This run uses the IHP SG13G2 PDK with a modified .lib file. The gates' delay, capacitance and power values were changed, so the results differ from those of the original IHP SG13G2. The other PDK files (.lef, .gds, wire RC) are unchanged.

### src/rtl/lfsr_cipher_engine.sv
// LFSR stream-cipher engine: writes PreLen padded spaces, then the XOR-encrypted message,
// to a destination buffer through a single-port memory with combinational read.
module lfsr_cipher_engine #(
  parameter int            DW  = 8,
  parameter int            LW  = 7,
  parameter int            AW  = 8,
  parameter logic [DW-1:0] PAD = 8'h20
) (
  input  logic          Clk,
  input  logic          Reset,
  input  logic          Start,
  input  logic [LW-1:0] Tap,
  input  logic [LW-1:0] Seed,
  input  logic [AW-1:0] SrcBase,
  input  logic [AW-1:0] DstBase,
  input  logic [AW-1:0] Len,
  input  logic [AW-1:0] PreLen,
  output logic [AW-1:0] MemAddr,
  output logic          MemWrEn,
  output logic [DW-1:0] MemWrData,
  input  logic [DW-1:0] MemRdData,
  output logic          Busy,
  output logic          Ack
);

  typedef enum logic [2:0] {IDLE, PRE, RD, WR, DONE} state_t;

  localparam logic [AW-1:0] ONE_A = {{(AW-1){1'b0}}, 1'b1};

  state_t        stateReg, stateNext;
  logic [LW-1:0] lfsrReg, tapReg;
  logic [AW-1:0] srcBaseReg, dstBaseReg, lenReg, preLenReg;
  logic [AW-1:0] iReg, jReg;
  logic [DW-1:0] rbufReg;
  logic          busyReg, ackReg;

  logic [DW-1:0] padWord;
  logic [LW-1:0] lfsrStep;
  logic          startOk, lastPre, lastMsg;

  always_comb begin
    padWord = '0;
    padWord[LW-1:0] = lfsrReg;
  end

  assign lfsrStep = {lfsrReg[LW-2:0], ^(lfsrReg & tapReg)};
  assign startOk  = Start && (stateReg == IDLE || stateReg == DONE);
  assign lastPre  = (jReg == preLenReg - ONE_A);
  assign lastMsg  = (iReg == lenReg - ONE_A);

  always_ff @(posedge Clk or posedge Reset) begin
    if (Reset) stateReg <= IDLE;
    else       stateReg <= stateNext;
  end

  always_comb begin
    stateNext = stateReg;
    case (stateReg)
      IDLE, DONE: begin
        if (Start) begin
          if (PreLen != '0)   stateNext = PRE;
          else if (Len != '0) stateNext = RD;
          else                stateNext = DONE;
        end
      end
      PRE:     if (lastPre) stateNext = (lenReg != '0) ? RD : DONE;
      RD:      stateNext = WR;
      WR:      stateNext = lastMsg ? DONE : RD;
      default: stateNext = IDLE;
    endcase
  end

  // Memory interface decodes straight from state and counters so a write lands in its own cycle.
  always_comb begin
    MemAddr   = '0;
    MemWrEn   = 1'b0;
    MemWrData = '0;
    case (stateReg)
      PRE: begin
        MemAddr   = dstBaseReg + jReg;
        MemWrEn   = 1'b1;
        MemWrData = PAD ^ padWord;
      end
      RD: MemAddr = srcBaseReg + iReg;
      WR: begin
        MemAddr   = dstBaseReg + preLenReg + iReg;
        MemWrEn   = 1'b1;
        MemWrData = rbufReg ^ padWord;
      end
      default: ;
    endcase
  end

  always_ff @(posedge Clk or posedge Reset) begin
    if (Reset) begin
      lfsrReg    <= '0;
      tapReg     <= '0;
      srcBaseReg <= '0;
      dstBaseReg <= '0;
      lenReg     <= '0;
      preLenReg  <= '0;
      iReg       <= '0;
      jReg       <= '0;
      rbufReg    <= '0;
      busyReg    <= 1'b0;
      ackReg     <= 1'b0;
    end else begin
      busyReg <= (stateNext == PRE) || (stateNext == RD) || (stateNext == WR);
      ackReg  <= (stateNext == DONE);
      if (startOk) begin
        tapReg     <= Tap;
        lfsrReg    <= Seed;
        srcBaseReg <= SrcBase;
        dstBaseReg <= DstBase;
        lenReg     <= Len;
        preLenReg  <= PreLen;
        iReg       <= '0;
        jReg       <= '0;
      end else begin
        case (stateReg)
          PRE: begin
            lfsrReg <= lfsrStep;
            jReg    <= jReg + ONE_A;
          end
          RD: rbufReg <= MemRdData;
          WR: begin
            lfsrReg <= lfsrStep;
            iReg    <= iReg + ONE_A;
          end
          default: ;
        endcase
      end
    end
  end

  assign Busy = busyReg;
  assign Ack  = ackReg;

endmodule

### config.mk
export PLATFORM = ihp-sg13g2
export DESIGN_NAME = lfsr_cipher_engine
export DESIGN_NICKNAME = d
export VERILOG_FILES = /design/src/rtl/lfsr_cipher_engine.sv
export SDC_FILE = /design/constraint.sdc
export NUM_CORES = 1
export LEC_CHECK = 0
export ABC_AREA = 1
export BUFFER_PORTS_ARGS = -buffer_cell sg13g2_buf_1
export CORE_MARGIN = 22
export CORE_UTILIZATION = 56
export CTS_BUF_LIST = sg13g2_buf_16
export DETAILED_ROUTE_END_ITERATION = 8
export GPL_ROUTABILITY_DRIVEN = 0
export LIB_FILES = /design/modified/sg13g2_stdcell_typ_1p20V_25C.lib
export PLACE_DENSITY = 0.9
export RECOVER_POWER = 100
export SYNTH_ARGS = -nofsm -noshare
export SYNTH_HDL_FRONTEND = slang
export SYNTH_SLANG_ARGS = --single-unit
### constraint.sdc
create_clock -name Clk -period 2.3 [get_ports Clk]
set_clock_uncertainty 0.05 [all_clocks]
set_input_delay 0.345 -clock Clk [delete_from_list [all_inputs] [get_ports Clk]]
set_output_delay 0.345 -clock Clk [all_outputs]
set_load 0.02 [all_outputs]
### ihp-sg13g2_excerpts/config.mk
# From ihp-sg13g2/config.mk (excerpt)
# A value set with ?= is a default, which the design's own settings replace.
export DONT_USE_CELLS += \
sg13g2_lgcp_1 \
sg13g2_sighold \
sg13g2_slgcp_1 \
sg13g2_dfrbp_2
export MIN_ROUTING_LAYER    ?= Metal2
export MAX_ROUTING_LAYER    ?= Metal5
### ihp-sg13g2_excerpts/tech.lef
# From ihp-sg13g2/lef/sg13g2_tech.lef (excerpt)
LAYER Metal1
  TYPE ROUTING ;
  DIRECTION HORIZONTAL ;
  PITCH 0.42 ;
  WIDTH 0.16 ;
END Metal1
LAYER Metal2
  TYPE ROUTING ;
  DIRECTION VERTICAL ;
  PITCH 0.48 ;
  WIDTH 0.20 ;
END Metal2
LAYER Metal3
  TYPE ROUTING ;
  DIRECTION HORIZONTAL ;
  PITCH 0.42 ;
  WIDTH 0.20 ;
END Metal3
LAYER Metal4
  TYPE ROUTING ;
  DIRECTION VERTICAL ;
  PITCH 0.48 ;
  WIDTH 0.20 ;
END Metal4
LAYER Metal5
  TYPE ROUTING ;
  DIRECTION HORIZONTAL ;
  PITCH 0.42 ;
  WIDTH 0.20 ;
END Metal5
# From ihp-sg13g2/lef/sg13g2_stdcell.lef (excerpt)
SITE CoreSite
  CLASS CORE ;
  SIZE 0.48 BY 3.78 ;
END CoreSite
### ihp-sg13g2_excerpts/setRC.tcl
# From ihp-sg13g2/setRC.tcl (excerpt)
# Resistance in kohm and capacitance in pF, per um of wire. Final timing uses extracted values instead.
set_layer_rc -layer Metal2 -resistance 2.53519E-03 -capacitance 1.69121E-04
set_layer_rc -layer Metal3 -resistance 1.54329E-03 -capacitance 1.82832E-04
set_layer_rc -layer Metal4 -resistance 6.31424E-04 -capacitance 1.66454E-04
set_layer_rc -layer Metal5 -resistance 6.84051E-04 -capacitance 8.57431E-05
set_wire_rc -signal -resistance 2.07259E-03 -capacitance 1.73072E-04
set_wire_rc -clock -resistance 2.48603E-03 -capacitance 1.44812E-04
### ihp-sg13g2_excerpts/modified/cells.lib
/* Modified .lib (not the original IHP SG13G2 values) */
/* Excerpt of the modified library that the flow read. Cells: for some kinds of gate, the type with
   the most instances after synthesis of run 1. Some cells of the worst setup path after layout of
   run 1 are included. Delay tables are given for some arcs of that path, cut to the rows and
   columns near its slews and loads. Where several tables fit an arc's edges, the slowest sets its
   delay; tables that set no delay on this path are left out. The other tables are samples, cut to
   their first index points. Everything else is left out. */
/* /design/modified/sg13g2_stdcell_typ_1p20V_25C.lib (modified) */
library (sg13g2_stdcell_typ_1p20V_25C) {
  delay_model : table_lookup;
  capacitive_load_unit (1,pf);
  leakage_power_unit : "1pW";
  time_unit : "1ns";
  voltage_unit : "1V";
  nom_voltage : 1.2;
  power_lut_template (POWER_7x7ds1) {
    variable_1 : input_transition_time;
    variable_2 : total_output_net_capacitance;
  }
  lu_table_template (TIMING_DELAY_7x7ds1) {
    variable_1 : input_net_transition;
    variable_2 : total_output_net_capacitance;
  }
  power_lut_template (passive_POWER_7x1ds1) {
    variable_1 : input_transition_time;
  }
  cell (sg13g2_a21oi_1) {
    area : 9.072;
    cell_leakage_power : 269.021;
    pin (Y) {
      direction : "output";
      function : "!((A1*A2)+B1)";
      max_capacitance : 0.3;
    }
    pin (A1) {
      direction : "input";
      capacitance : 0.00298378;
      rise_capacitance : 0.00295606;
      fall_capacitance : 0.0030115;
    }
    pin (A2) {
      direction : "input";
      capacitance : 0.003019;
      rise_capacitance : 0.00306486;
      fall_capacitance : 0.00297313;
    }
    pin (B1) {
      direction : "input";
      capacitance : 0.00284951;
      rise_capacitance : 0.00291931;
      fall_capacitance : 0.00277971;
    }
  }
  cell (sg13g2_a22oi_1) {
    area : 10.8486;
    pin (Y) {
      direction : "output";
      function : "!((A1*A2)+(B1*B2))";
      max_capacitance : 0.3;
      timing () {
        related_pin : "A1";
        timing_sense : negative_unate;
        timing_type : combinational;
        when : "(A2 * B1)";
        cell_rise (TIMING_DELAY_7x7ds1) {
          index_1 ("0.0186, 0.0966");
          index_2 ("0.001, 0.0234, 0.039");
          values ( \
            "0.0935503, 0.321001, 0.477032", \
            "0.141908, 0.378621, 0.535297" \
          );
        }
      }
    }
    pin (A1) {
      direction : "input";
      capacitance : 0.00307257;
      rise_capacitance : 0.00304976;
      fall_capacitance : 0.00309538;
    }
    pin (A2) {
      direction : "input";
      capacitance : 0.00306473;
      rise_capacitance : 0.00311559;
      fall_capacitance : 0.00301389;
    }
    pin (B1) {
      direction : "input";
      capacitance : 0.00300749;
      rise_capacitance : 0.0031433;
      fall_capacitance : 0.00287169;
    }
    pin (B2) {
      direction : "input";
      capacitance : 0.00298524;
      rise_capacitance : 0.003048;
      fall_capacitance : 0.00292248;
    }
  }
  cell (sg13g2_and2_1) {
    area : 9.072;
    cell_leakage_power : 331.64;
    pin (X) {
      direction : "output";
      function : "(A*B)";
      max_capacitance : 0.3;
      timing () {
        related_pin : "A";
        timing_sense : positive_unate;
        timing_type : combinational;
        cell_rise (TIMING_DELAY_7x7ds1) {
          index_1 ("0.0186, 0.0966");
          index_2 ("0.001, 0.0234, 0.039");
          values ( \
            "0.0848608, 0.172905, 0.228845", \
            "0.126064, 0.215354, 0.271196" \
          );
        }
      }
    }
    pin (A) {
      direction : "input";
      capacitance : 0.00185607;
      rise_capacitance : 0.00185739;
      fall_capacitance : 0.00185474;
    }
    pin (B) {
      direction : "input";
      capacitance : 0.00185137;
      rise_capacitance : 0.00189033;
      fall_capacitance : 0.0018124;
    }
  }
  cell (sg13g2_buf_1) {
    area : 7.2576;
    cell_leakage_power : 148.928;
    pin (X) {
      direction : "output";
      function : "A";
      max_capacitance : 0.3;
      timing () {
        related_pin : "A";
        timing_sense : positive_unate;
        timing_type : combinational;
        cell_rise (TIMING_DELAY_7x7ds1) {
          index_1 ("0.0186, 0.0966");
          index_2 ("0.001, 0.0234");
          values ( \
            "0.0695813, 0.161441", \
            "0.116164, 0.208919" \
          );
        }
        cell_fall (TIMING_DELAY_7x7ds1) {
          index_1 ("0.0186, 0.0966");
          index_2 ("0.001, 0.0234");
          values ( \
            "0.0737776, 0.151047", \
            "0.119674, 0.19899" \
          );
        }
      }
    }
    pin (A) {
      direction : "input";
      capacitance : 0.00194652;
      rise_capacitance : 0.00197175;
      fall_capacitance : 0.00192128;
    }
  }
  cell (sg13g2_buf_2) {
    area : 9.072;
    pin (X) {
      direction : "output";
      function : "A";
      max_capacitance : 0.6;
      timing () {
        related_pin : "A";
        timing_sense : positive_unate;
        timing_type : combinational;
        cell_fall (TIMING_DELAY_7x7ds1) {
          index_1 ("0.0186, 0.0966, 0.174");
          index_2 ("0.001, 0.0468, 0.078");
          values ( \
            "0.0854668, 0.171595, 0.220788", \
            "0.13626, 0.224209, 0.273521", \
            "0.169655, 0.26027, 0.309796" \
          );
        }
      }
    }
    pin (A) {
      direction : "input";
      capacitance : 0.00225256;
      rise_capacitance : 0.00229018;
      fall_capacitance : 0.00221495;
    }
  }
  cell (sg13g2_dfrbpq_1) {
    area : 48.9888;
    cell_leakage_power : 1332.45;
    pin (Q) {
      direction : "output";
      function : "IQ";
      max_capacitance : 0.3;
    }
    pin (CLK) {
      direction : "input";
      capacitance : 0.00224344;
      rise_capacitance : 0.00240517;
      fall_capacitance : 0.00205475;
      internal_power () {
        rise_power (passive_POWER_7x1ds1) {
          index_1 ("0.0186, 0.0966");
          values ( \
            "0.0133666, 0.0128992" \
          );
        }
      }
    }
    pin (D) {
      direction : "input";
      capacitance : 0.00114989;
      rise_capacitance : 0.00114172;
      fall_capacitance : 0.00115807;
    }
    pin (RESET_B) {
      direction : "input";
      capacitance : 0.00412019;
      rise_capacitance : 0.00412824;
      fall_capacitance : 0.00411349;
    }
    ff (IQ,IQN) {
      clear : "RESET_B'";
      clocked_on : "CLK";
      next_state : "D";
    }
  }
  cell (sg13g2_dfrbpq_2) {
    area : 50.8032;
    pin (Q) {
      direction : "output";
      function : "IQ";
      max_capacitance : 0.6;
      timing () {
        related_pin : "CLK";
        timing_sense : non_unate;
        timing_type : rising_edge;
        cell_rise (TIMING_DELAY_7x7ds1) {
          index_1 ("0.0186, 0.0966");
          index_2 ("0.001, 0.0468");
          values ( \
            "0.261267, 0.373222", \
            "0.319844, 0.431785" \
          );
        }
      }
    }
    pin (CLK) {
      direction : "input";
      capacitance : 0.00225104;
      rise_capacitance : 0.00241305;
      fall_capacitance : 0.00206203;
    }
    pin (D) {
      direction : "input";
      capacitance : 0.00115286;
      rise_capacitance : 0.0011448;
      fall_capacitance : 0.00116092;
    }
    pin (RESET_B) {
      direction : "input";
      capacitance : 0.00415588;
      rise_capacitance : 0.00416427;
      fall_capacitance : 0.00414889;
    }
    ff (IQ,IQN) {
      clear : "RESET_B'";
      clocked_on : "CLK";
      next_state : "D";
    }
  }
  cell (sg13g2_inv_1) {
    area : 5.4432;
    cell_leakage_power : 136.087;
    pin (Y) {
      direction : "output";
      function : "!(A)";
      max_capacitance : 0.3;
      timing () {
        related_pin : "A";
        timing_sense : negative_unate;
        timing_type : combinational;
        cell_rise (TIMING_DELAY_7x7ds1) {
          index_1 ("0.0186, 0.0966, 0.174");
          index_2 ("0.001, 0.0234, 0.039");
          values ( \
            "0.0240607, 0.0993294, 0.14992", \
            "0.0466051, 0.149033, 0.20164", \
            "0.0578674, 0.188405, 0.247147" \
          );
        }
      }
    }
    pin (A) {
      direction : "input";
      capacitance : 0.0025807;
      rise_capacitance : 0.00262728;
      fall_capacitance : 0.00253414;
    }
  }
  cell (sg13g2_mux2_1) {
    area : 18.144;
    cell_leakage_power : 428.63;
    pin (X) {
      direction : "output";
      function : "(!S*A0)+(S*A1)";
      max_capacitance : 0.3;
      timing () {
        related_pin : "A0";
        timing_sense : positive_unate;
        timing_type : combinational;
        cell_rise (TIMING_DELAY_7x7ds1) {
          index_1 ("0.0186, 0.0966");
          index_2 ("0.001, 0.0234, 0.039");
          values ( \
            "0.129863, 0.245946, 0.318912", \
            "0.188239, 0.304869, 0.377993" \
          );
        }
      }
    }
    pin (A0) {
      direction : "input";
      capacitance : 0.00211322;
      rise_capacitance : 0.00214549;
      fall_capacitance : 0.00208094;
    }
    pin (A1) {
      direction : "input";
      capacitance : 0.0021923;
      rise_capacitance : 0.00222444;
      fall_capacitance : 0.00216016;
    }
    pin (S) {
      direction : "input";
      capacitance : 0.00383824;
      rise_capacitance : 0.00387341;
      fall_capacitance : 0.00380306;
    }
  }
  cell (sg13g2_nand2_1) {
    area : 7.2576;
    cell_leakage_power : 181.178;
    pin (Y) {
      direction : "output";
      function : "!(A*B)";
      max_capacitance : 0.3;
      timing () {
        related_pin : "B";
        timing_sense : negative_unate;
        timing_type : combinational;
        cell_fall (TIMING_DELAY_7x7ds1) {
          index_1 ("0.0966, 0.174");
          index_2 ("0.001, 0.0234");
          values ( \
            "0.0764088, 0.211277", \
            "0.0946831, 0.25134" \
          );
        }
      }
      internal_power () {
        related_pin : "B";
        rise_power (POWER_7x7ds1) {
          index_1 ("0.0186, 0.0966");
          index_2 ("0.001, 0.0234, 0.039");
          values ( \
            "0.00141943, 0.00152679, 0.00150883", \
            "0.00130842, 0.00142773, 0.00143152" \
          );
        }
      }
    }
    pin (A) {
      direction : "input";
      capacitance : 0.00251076;
      rise_capacitance : 0.00254705;
      fall_capacitance : 0.00247447;
    }
    pin (B) {
      direction : "input";
      capacitance : 0.00259096;
      rise_capacitance : 0.00269355;
      fall_capacitance : 0.00248837;
    }
  }
  cell (sg13g2_nor2_1) {
    area : 7.2576;
    cell_leakage_power : 177.456;
    pin (Y) {
      direction : "output";
      function : "!(A+B)";
      max_capacitance : 0.3;
      timing () {
        related_pin : "A";
        timing_sense : negative_unate;
        timing_type : combinational;
        cell_rise (TIMING_DELAY_7x7ds1) {
          index_1 ("0.0186, 0.0966");
          index_2 ("0.001, 0.0234");
          values ( \
            "0.0599855, 0.247271", \
            "0.0938232, 0.291777" \
          );
        }
      }
    }
    pin (A) {
      direction : "input";
      capacitance : 0.0022501;
      rise_capacitance : 0.00222901;
      fall_capacitance : 0.00227119;
    }
    pin (B) {
      direction : "input";
      capacitance : 0.0021601;
      rise_capacitance : 0.00221465;
      fall_capacitance : 0.00210555;
    }
  }
  cell (sg13g2_o21ai_1) {
    area : 9.072;
    cell_leakage_power : 211.489;
    pin (Y) {
      direction : "output";
      function : "!((A1+A2)*B1)";
      max_capacitance : 0.3;
      timing () {
        related_pin : "B1";
        timing_sense : negative_unate;
        timing_type : combinational;
        when : "(!A1 * A2)";
        cell_fall (TIMING_DELAY_7x7ds1) {
          index_1 ("0.174, 0.3294");
          index_2 ("0.001, 0.0234, 0.039");
          values ( \
            "0.081687, 0.260242, 0.351491", \
            "0.100187, 0.328425, 0.43528" \
          );
        }
      }
      internal_power () {
        related_pin : "B1";
        rise_power (POWER_7x7ds1) {
          index_1 ("0.0186, 0.0966");
          index_2 ("0.001, 0.0234");
          values ( \
            "0.00208863, 0.002722", \
            "0.00189948, 0.00243091" \
          );
        }
      }
    }
    pin (A1) {
      direction : "input";
      capacitance : 0.00259609;
      rise_capacitance : 0.00266742;
      fall_capacitance : 0.00252477;
    }
    pin (A2) {
      direction : "input";
      capacitance : 0.00257226;
      rise_capacitance : 0.00271621;
      fall_capacitance : 0.00242832;
    }
    pin (B1) {
      direction : "input";
      capacitance : 0.00247142;
      rise_capacitance : 0.00254071;
      fall_capacitance : 0.00240212;
    }
  }
  cell (sg13g2_or2_1) {
    area : 9.072;
    cell_leakage_power : 187.279;
    pin (X) {
      direction : "output";
      function : "(A+B)";
      max_capacitance : 0.3;
      timing () {
        related_pin : "A";
        timing_sense : positive_unate;
        timing_type : combinational;
        cell_rise (TIMING_DELAY_7x7ds1) {
          index_1 ("0.0186, 0.0966");
          index_2 ("0.001, 0.0234, 0.039");
          values ( \
            "0.111042, 0.241012, 0.326575", \
            "0.184255, 0.315255, 0.400923" \
          );
        }
      }
    }
    pin (A) {
      direction : "input";
      capacitance : 0.00227125;
      rise_capacitance : 0.00226256;
      fall_capacitance : 0.00227993;
    }
    pin (B) {
      direction : "input";
      capacitance : 0.00211335;
      rise_capacitance : 0.00216104;
      fall_capacitance : 0.00206565;
    }
  }
  cell (sg13g2_xnor2_1) {
    area : 14.5152;
    cell_leakage_power : 340.842;
    pin (Y) {
      direction : "output";
      function : "!(A^B)";
      max_capacitance : 0.3;
      timing () {
        related_pin : "A";
        timing_sense : non_unate;
        timing_type : combinational;
        cell_rise (TIMING_DELAY_7x7ds1) {
          index_1 ("0.0186, 0.0966");
          index_2 ("0.001, 0.0234, 0.039");
          values ( \
            "0.100633, 0.344868, 0.511242", \
            "0.151585, 0.404379, 0.571426" \
          );
        }
      }
    }
    pin (A) {
      direction : "input";
      capacitance : 0.00528448;
      rise_capacitance : 0.00531568;
      fall_capacitance : 0.00525328;
    }
    pin (B) {
      direction : "input";
      capacitance : 0.00478301;
      rise_capacitance : 0.00480303;
      fall_capacitance : 0.00476299;
    }
  }
}
The following results are with the modified .lib, not the original.
# Use of the excerpt's cells after synthesis of run 1
# synth_cell_usage
lib_cell,count,area_um2
nand2_1,115,834.6
dfrbpq_1,74,3625.2
inv_1,69,375.6
o21ai_1,67,607.8
xnor2_1,30,435.5
mux2_1,28,508.0
nor2_1,24,174.2
buf_1,18,130.6
a21oi_1,17,154.2
a22oi_1,10,108.5
and2_1,4,36.3
buf_2,2,18.1
or2_1,1,9.1
types not in the excerpt (18),143,1602.1
total,602,8619.8

# Cell delays on the worst setup path of the routed design of run 1
# Loads are pin plus wire capacitance. Wire resistance can move a delay away from a plain table lookup.
# layout_path_start
path_type,register to output
launch_clock_arrival_ns,0.2956
# layout_path_arcs
lib_cell,arc,edges,wire_delay_in_ns,input_slew_ns,fanout,output_load_pF,arc_delay_ns
dfrbpq_2,CLK->Q,rise->rise,0.0000,0.0364,4,0.0174,0.3147
buf_1,A->X,rise->rise,0.0002,0.0749,1,0.0057,0.1227
nand2_2,B->Y,rise->fall,0.0000,0.0480,2,0.0092,0.0782
o21ai_1,A1->Y,fall->rise,0.0001,0.0605,2,0.0090,0.1818
nand2_1,B->Y,rise->fall,0.0001,0.1619,1,0.0062,0.1272
nand2_2,A->Y,fall->rise,0.0001,0.0783,2,0.0096,0.0648
nand2_2,A->Y,rise->fall,0.0001,0.0584,2,0.0099,0.0767
o21ai_1,B1->Y,fall->rise,0.0001,0.0784,2,0.0111,0.1127
nand2_2,A->Y,rise->fall,0.0002,0.1874,2,0.0097,0.1152
nand2_2,A->Y,fall->rise,0.0001,0.0842,2,0.0152,0.0804
nand2_2,A->Y,rise->fall,0.0001,0.0692,2,0.0081,0.0754
buf_1,A->X,fall->fall,0.0000,0.0840,1,0.0071,0.1336
a22oi_1,A1->Y,fall->rise,0.0001,0.0457,1,0.0138,0.2416
o21ai_1,B1->Y,rise->fall,0.0004,0.2696,1,0.0073,0.1520
buf_2,A->X,fall->fall,0.0001,0.1196,1,0.0232,0.1889
# layout_path_end
arrival_ns,2.3638
required_ns,1.9050
setup_slack_ns,-0.4588

The following results are with the modified .lib, not the original.
==> results of run 1 <==
## flip-flops by register name (all words and copies together) (netlist names), 2 cells and up
name	cells
dstBaseReg	8
iReg	8
jReg	8
lenReg	8
preLenReg	8
rbufReg	8
srcBaseReg	8
lfsrReg	7
tapReg	7
stateReg	2
## per-stage QoR
step / cell area (um^2) / setup TNS, ps / util [%]
after floorplan: 8620 / 0 / -
after global placement: 9480 / 0 / 63.3
after detailed placement: 9480 / -216 / 63.3
after CTS: 10700 / -1770 / 71.7
after global routing: 10900 / -4200 / 72.8
final: 10900 / -2220 / 72.8
## power groups by stage
stage / clock network, mW / registers [mW] / logic [mW]
CTS: 1.17 / 3.33 / 2.76
finish: 1.16 / 3.35 / 2.97
floorplan: 0 / 3.24 / 1.84
global route: 1.22 / 3.39 / 3.28
detailed placement: 0 / 3.33 / 2.45
global placement: 0 / 3.30 / 2.32
## cell type report
class | instances | area [um^2]
Multi-Input combinational cell | 428 | 4370
Fill cell | 613 | 4070
Sequential cell | 74 | 3650
Timing Repair Buffer | 217 | 1660
Clock buffer | 17 | 771
Inverter | 73 | 423
Clock inverter | 6 | 32.7
## critical path, stage by stage, from the launching register on
cell      delay (ps)
dfrbpq_2         310
buf_1            120
nand2_2           80
o21ai_1          180
nand2_1          130
nand2_2           60
nand2_2           80
o21ai_1          110
nand2_2          120
nand2_2           80
nand2_2           80
buf_1            130
a22oi_1          240
o21ai_1          150
buf_2            190
## how the worst max path moves through the flow
stage	to	slack (ps)	depth (start not counted)
finish	MemAddr[5]	-460	14
global route	MemAddr[7]	-660	18
CTS	MemAddr[7]	-350	14
detailed placement	MemAddr[7]	-150	13
global placement	MemAddr[7]	10	13
floorplan	MemAddr[6]	220	14
## logic make-up (layout without fill, tap and decap cells)
logic type,Yosys count,count (layout),share of synthesized area (%)
muxes,28,28,5.89
AOI/OAI and AO/OA,98,98,10.7
buffers and inverters,100,313,8.10
xor gates and xnor gates,48,48,8.08
and+or+nand+nor,254,254,25.2
DFF,74,74,42.1
## per-layer routing
layer,vias up,global-route usage [%],share of wire [%]
Metal5,-,0,0.15
Metal4,4,0.931,13
Metal3,381,12.4,35
Metal2,2253,28.7,52
Metal1,2427,-,-
## timing repair
item	4_1_cts	5_1_grt
resized for setup	34	21
setup endpoints to repair	8	16
setup buffers	51	25
pin swaps	24	34
## layout by cell type, fill, tap and decap left out, drive strengths merged, types with 7 or more instances in the layout
cell,n
buf,234
nand2,142
inv,79
dfrbpq,74
o21ai,67
nor2,34
xnor2,30
mux2,28
nand3,25
xor2,18
a21oi,17
nor3,15
nand2b,13
a22oi,10
nor2b,7
==> impl_metrics.tcl, run 1 <==
set metrics [dict create \
    post-route-period-util_pct 120 \
    synth-warning-count 1 \
    comb_power_share_pct 39.7 \
    final_antenna_net_count 0 \
    detail_route.wl_per_cell_um 25.9 \
    pwr-share-seq_pct 44.8 \
    r2r.worst_path.cells 15 \
    min-delay-path-class "input pin to flip-flop" \
    violated_checks "fanout limit, setup timing" \
    place.detailed.hpwl_um 14100 \
    setup_viol 8 \
    floorplan.initialDensity_pct 57.5 \
    synthDominantCellAreaShare_pct 42.1 \
    switching_share_pct 32.3 \
    number_of_cell_rows 32 \
    status "complete, but fails checks" \
    critical_path_rt_ps 1900 \
    leakagePower_nw 756 \
    wl_metal2_um 11000 \
    detailroute.via_count 5065 \
    crit_path_max_fanout 4 \
    vdd_ir_drop_max_uv 10900 \
    route.metal3.wl_um 7360 \
    clock_tree_root_buffer_cell "buf_16" \
    width_of_the_die_um 168 \
    ys_dominant_reg_cell "dfrbpq_1" \
    tapCellCount 0 \
    synth.yosys.seq_area_share_pct 42.1 \
    intPower_mw 5.06 \
    mappedNetlistArea_um2 8620 \
    hold_depth 3 \
    synth_nets 659 \
    number_of_antenna_violations_at_the_first_check_in_global_routing 0 \
    coreArea_um2 15000 \
    timing.rr.start "lenReg[0]$_DFFE_PP0P_" \
    drt-initial-drc-count 466 \
    io_pins 76 \
    worstSetupStartpointType "flip-flop" \
    final.setup.worst_slack_ps -459 \
    drv_slew 0 \
    fanout_violations 1 \
    postSynthCellCount 602 \
    clockBufferDepth 2 \
    cp-startpoint "dstBaseReg[0]$_DFFE_PP0P_" \
    grt_remaining_overflow 0 \
    cts.htree.levels 4 \
    clock.fmax_mhz 362 \
    power_per_cell_area_nw_per_um2 686 \
    hold_slack_ps 227 \
    ys_top_cells_by_count "115 x nand2_1, 74 x dfrbpq_1, 69 x inv_1" \
    rsz_0062_raised_after_global_routing "true" \
    fin_crit_ps 2760 \
    regToRegEndpoint "Busy$_DFF_PP0_" \
    synth_top_cells_by_area "dfrbpq_1 42%, nand2_1 9.7%, o21ai_1 7.1%" \
    ys_seq_elements 74 \
    detailroute.wirelength.metal4_um 2720 \
    cts_tree "done" \
    num_cts_buffers 17 \
    grt_use_total_pct 9.96 \
    number_of_buffers_inserted_for_hold_repair_after_clock_tree_synthesis 0 \
    clkPwrFrac_pct 15.5 \
    power.total_mw 7.48 \
    yosys.cell_types.count 31 \
    layout.cells.non_filler 815 \
    fp.dieH_um 168 \
    port_buffers 75 \
    post_synth.cell_area_avg_um2 14.3 \
    timing.setup.critical_path_class "flip-flop to output port" \
    grt_pass1_wl_um 32000 \
    placed_cells_incl_taps 733 \
    count_of_nets_after_finishing 868 \
    drc 0 \
    clk_transition_reported_paths_ps 40 \
    antennaDiodeCount 0 \
    timing.slew.headroom_pct 84.5 \
    timing.reg2reg.setup_slack_ps -50 \
    post_synth_top_area_cell "dfrbpq_1" \
    netSwitchingPower_mw 2.42 \
    dp_slack_ps -152 \
    area_delta_synth_final_pct 26.6 \
    first_pass_iters 5 \
    vias_per_cell 6.21 \
    timing_worst_slew_pin_value_ps 388 \
    first_global_vias 4780 \
    timing_hold_violations_final 0 \
    route.final.wire_length_um 21100 \
    yosysMostFrequentCell "nand2_1" \
    grt_max_degree 17 \
    max_cap_check_violation_count 0 \
    numClockSinks 74 \
    timing.critical_path.to_type "output port" \
    hold_path_startpoint "DstBase[6]" \
    fp.dieArea_um2 28200 \
    drive_gt1_share_pct 13.6 \
    critical_path_arrival_ps 2360 \
    worst_hold_path.endpoint "dstBaseReg[6]$_DFFE_PP0P_" \
    clk_latency_ps 300 \
]
Note: power is estimated with default switching activity, not from simulation.
==> inputs of run 2 (changes only) <==
--- a/config.mk
+++ b/config.mk
@@ -6,6 +6,7 @@
 export NUM_CORES = 1
 export LEC_CHECK = 0
 export ABC_AREA = 1
+export ABC_CLOCK_PERIOD_IN_PS = 2300
 export BUFFER_PORTS_ARGS = -buffer_cell sg13g2_buf_1
 export CORE_MARGIN = 22
 export CORE_UTILIZATION = 56
@@ -15,6 +16,8 @@
 export LIB_FILES = /design/modified/sg13g2_stdcell_typ_1p20V_25C.lib
 export PLACE_DENSITY = 0.9
 export RECOVER_POWER = 100
+export REMOVE_ABC_BUFFERS = 1
+export SETUP_SLACK_MARGIN = 0.5
 export SYNTH_ARGS = -nofsm -noshare
 export SYNTH_HDL_FRONTEND = slang
 export SYNTH_SLANG_ARGS = --single-unit
The following results are with the modified .lib, not the original.
==> run 2 against run 1 <==
Against the previous run: the flow still finishes with violations (fanout limit, setup timing); sequential cell count is the same; global-route usage grew 1.8 points; maximum frequency shrank 18%; power grew 12%; clock-buffer cell count is the same; combinational power grew 28%; largest cell class unchanged; largest power group is now combinational logic.
==> impl_metrics.tcl, run 2 (synthesis gave the netlist of run 1 again) <==
set metrics [dict create \
    worstSetupStartpointType "flip-flop" \
    detailroute.via_count 6003 \
    timing.rr.start "preLenReg[1]$_DFFE_PP0P_" \
    timing.critical_path.max_delay_family "simple AND/OR/NAND/NOR gates" \
    rsz_0062_raised_after_global_routing "true" \
    pwr-share-seq_pct 40.5 \
    timing.setup.critical_path_class "flip-flop to output port" \
    critPathBufInv 2 \
    drive_gt1_share_pct 23.3 \
    final.setup.worst_slack_ps -1060 \
    port_buffers 75 \
    hold_slack_ps 245 \
    min-delay-path-class "input pin to flip-flop" \
    final_antenna_net_count 0 \
    critical_path.cell_chain "nand2_2 -> o21ai_1 -> nand2_1 -> nand2_2 -> nand2_2 -> o21ai_1 -> nand2_2 -> nand2_2 -> nand2_2 -> nand2_2 -> nand2_2 -> nand3b_1 -> nand2_1 -> nand2_1 -> nand2_1 -> inv_1 -> nand2_2 -> buf_8" \
    cp-startpoint "dstBaseReg[0]$_DFFE_PP0P_" \
    cts.htree.levels 4 \
    netSwitchingPower_mw 3.02 \
    comb_power_share_pct 45.3 \
    route.final.wire_length_um 29700 \
    dp_slack_ps -85.7 \
    area_delta_synth_final_pct 38.1 \
    max_cap_check_violation_count 0 \
    intPower_mw 5.36 \
    fin_crit_ps 3360 \
    fp.dieH_um 168 \
    antennaDiodeCount 0 \
    timing_hold_violations_final 0 \
    drt-initial-drc-count 747 \
    violated_checks "fanout limit, setup timing" \
    tapCellCount 0 \
    cts_tree "done" \
    sequential_cell_area_um2 3660 \
    switching_share_pct 36.0 \
    vdd_ir_drop_max_uv 19400 \
    multi_input_gate_area_in_the_final_layout_um2 4550 \
    detailroute.wirelength.metal4_um 6090 \
    detail_route.wl_per_cell_um 34.7 \
    crit_path_max_fanout 4 \
    io_pins 76 \
    drc 0 \
    critPathMostFrequentCell "nand2_2" \
    num_cts_buffers 17 \
    status "complete, but fails checks" \
    clkPwrFrac_pct 14.2 \
    clock_tree_root_buffer_cell "buf_16" \
    coreArea_um2 15000 \
    critical_path_rt_ps 1900 \
    post-route-period-util_pct 146 \
    route.metal3.wl_um 10800 \
    fanout_violations 1 \
    mostFrequentLayoutCell "buf_1" \
    grt_use_total_pct 11.7 \
    clk_latency_ps 300 \
    floorplan.initialDensity_pct 57.5 \
    width_of_the_die_um 168 \
    grt_pass1_wl_um 37100 \
    number_of_antenna_violations_at_the_first_check_in_global_routing 0 \
    vias_per_cell 7.03 \
    grt_max_degree 17 \
    critPathSlowestCell "dfrbpq_2" \
    power_per_cell_area_nw_per_um2 703 \
    number_of_cell_rows 32 \
    clockBufferDepth 2 \
    place.detailed.hpwl_um 14500 \
    grt_remaining_overflow 0 \
    clk_transition_reported_paths_ps 40 \
    timing.reg2reg.setup_slack_ps -350 \
    wl_metal2_um 12700 \
    count_of_nets_after_finishing 907 \
    numClockSinks 74 \
    timing_worst_slew_pin_value_ps 446 \
    setup_viol 25 \
    timing.slew.headroom_pct 82.2 \
    worst_path_largest_cell_delay_ps 340 \
    clock.fmax_mhz 298 \
    layout.cells.most_common_list "207 x buf_1, 87 x nand2_1, 67 x o21ai_1, 58 x inv_1, 57 x dfrbpq_1" \
    timing.critical_path.to_type "output port" \
    layout.filler_cells 507 \
    hold_path_startpoint "Len[4]" \
    critical_path_arrival_ps 2960 \
    fp.dieArea_um2 28200 \
    first_global_vias 5218 \
    first_pass_iters 7 \
    drv_slew 0 \
    leakagePower_nw 660 \
]
run 2: through the flow:
step | power [mW] | cell area (um^2) | setup TNS, ps | utilization [%] | cells
after floorplan | 5.03 | 8330 | -191 | - | 575
after global placement | 5.64 | 9510 | -25.6 | 63.5 | 737
after detailed placement | 5.79 | 9510 | -158 | 63.5 | 737
after CTS | 7.51 | 11400 | -1400 | 76.3 | 835
after global routing | 8.65 | 11900 | -9210 | 79.5 | 854
final | 8.37 | 11900 | -7620 | 79.5 | 854
run 2: power by group through the flow:
stage	Combinational [mW]	Sequential (mW)	Clock, mW
floorplan	1.75	3.28	0
global placement	2.35	3.29	0
detailed placement	2.47	3.32	0
CTS	3.02	3.33	1.16
global route	3.98	3.42	1.25
finish	3.79	3.39	1.19
run 2: final timing paths:
path / end / cells after the start
max: MemAddr[7] / 18
max reg2reg: Busy$_DFF_PP0_ / 12
min reg2reg: lenReg[4]$_DFFE_PP0P_ / 2
min: lenReg[4]$_DFFE_PP0P_ / 3
min in group asynchronous: jReg[5]$_DFFE_PP0P_ / 2
max in group asynchronous: tapReg[0]$_DFFE_PP0P_ / 4
run 2: cell type report:
class                   count  share of cell area (%)
clock buffers              17                    6.48
clock inverters             6                   0.274
inverters                  73                    4.28
multi-input cells         428                    38.2
flip-flops and latches     74                    30.7
repair buffers            256                    20.0
run 2: what timing repair did:
| item | in CTS | in global routing |
|---|---|---|
| endpoints found under the setup margin | 34 | 55 |
| resized for setup | 122 | 87 |
| pin swaps | 52 | 40 |
| hold buffers | 0 | 0 |
| setup buffers | 75 | 19 |
run 2: routing by layer:
metal   global-route usage, %  vias up  share of wire [%]
Metal2                   30.9     2742                 43
Metal3                   15.5      738                 36
Metal5                      0        -               0.37
Metal1                      -     2497                  -
Metal4                   2.68       26                 21
run 2: worst min-delay path: cells and delay by family:
kind                   cells  cell delay [ps]
buffers and inverters      1               80
and+or+nand+nor            1               50
AOI/OAI and AO/OA          1               50
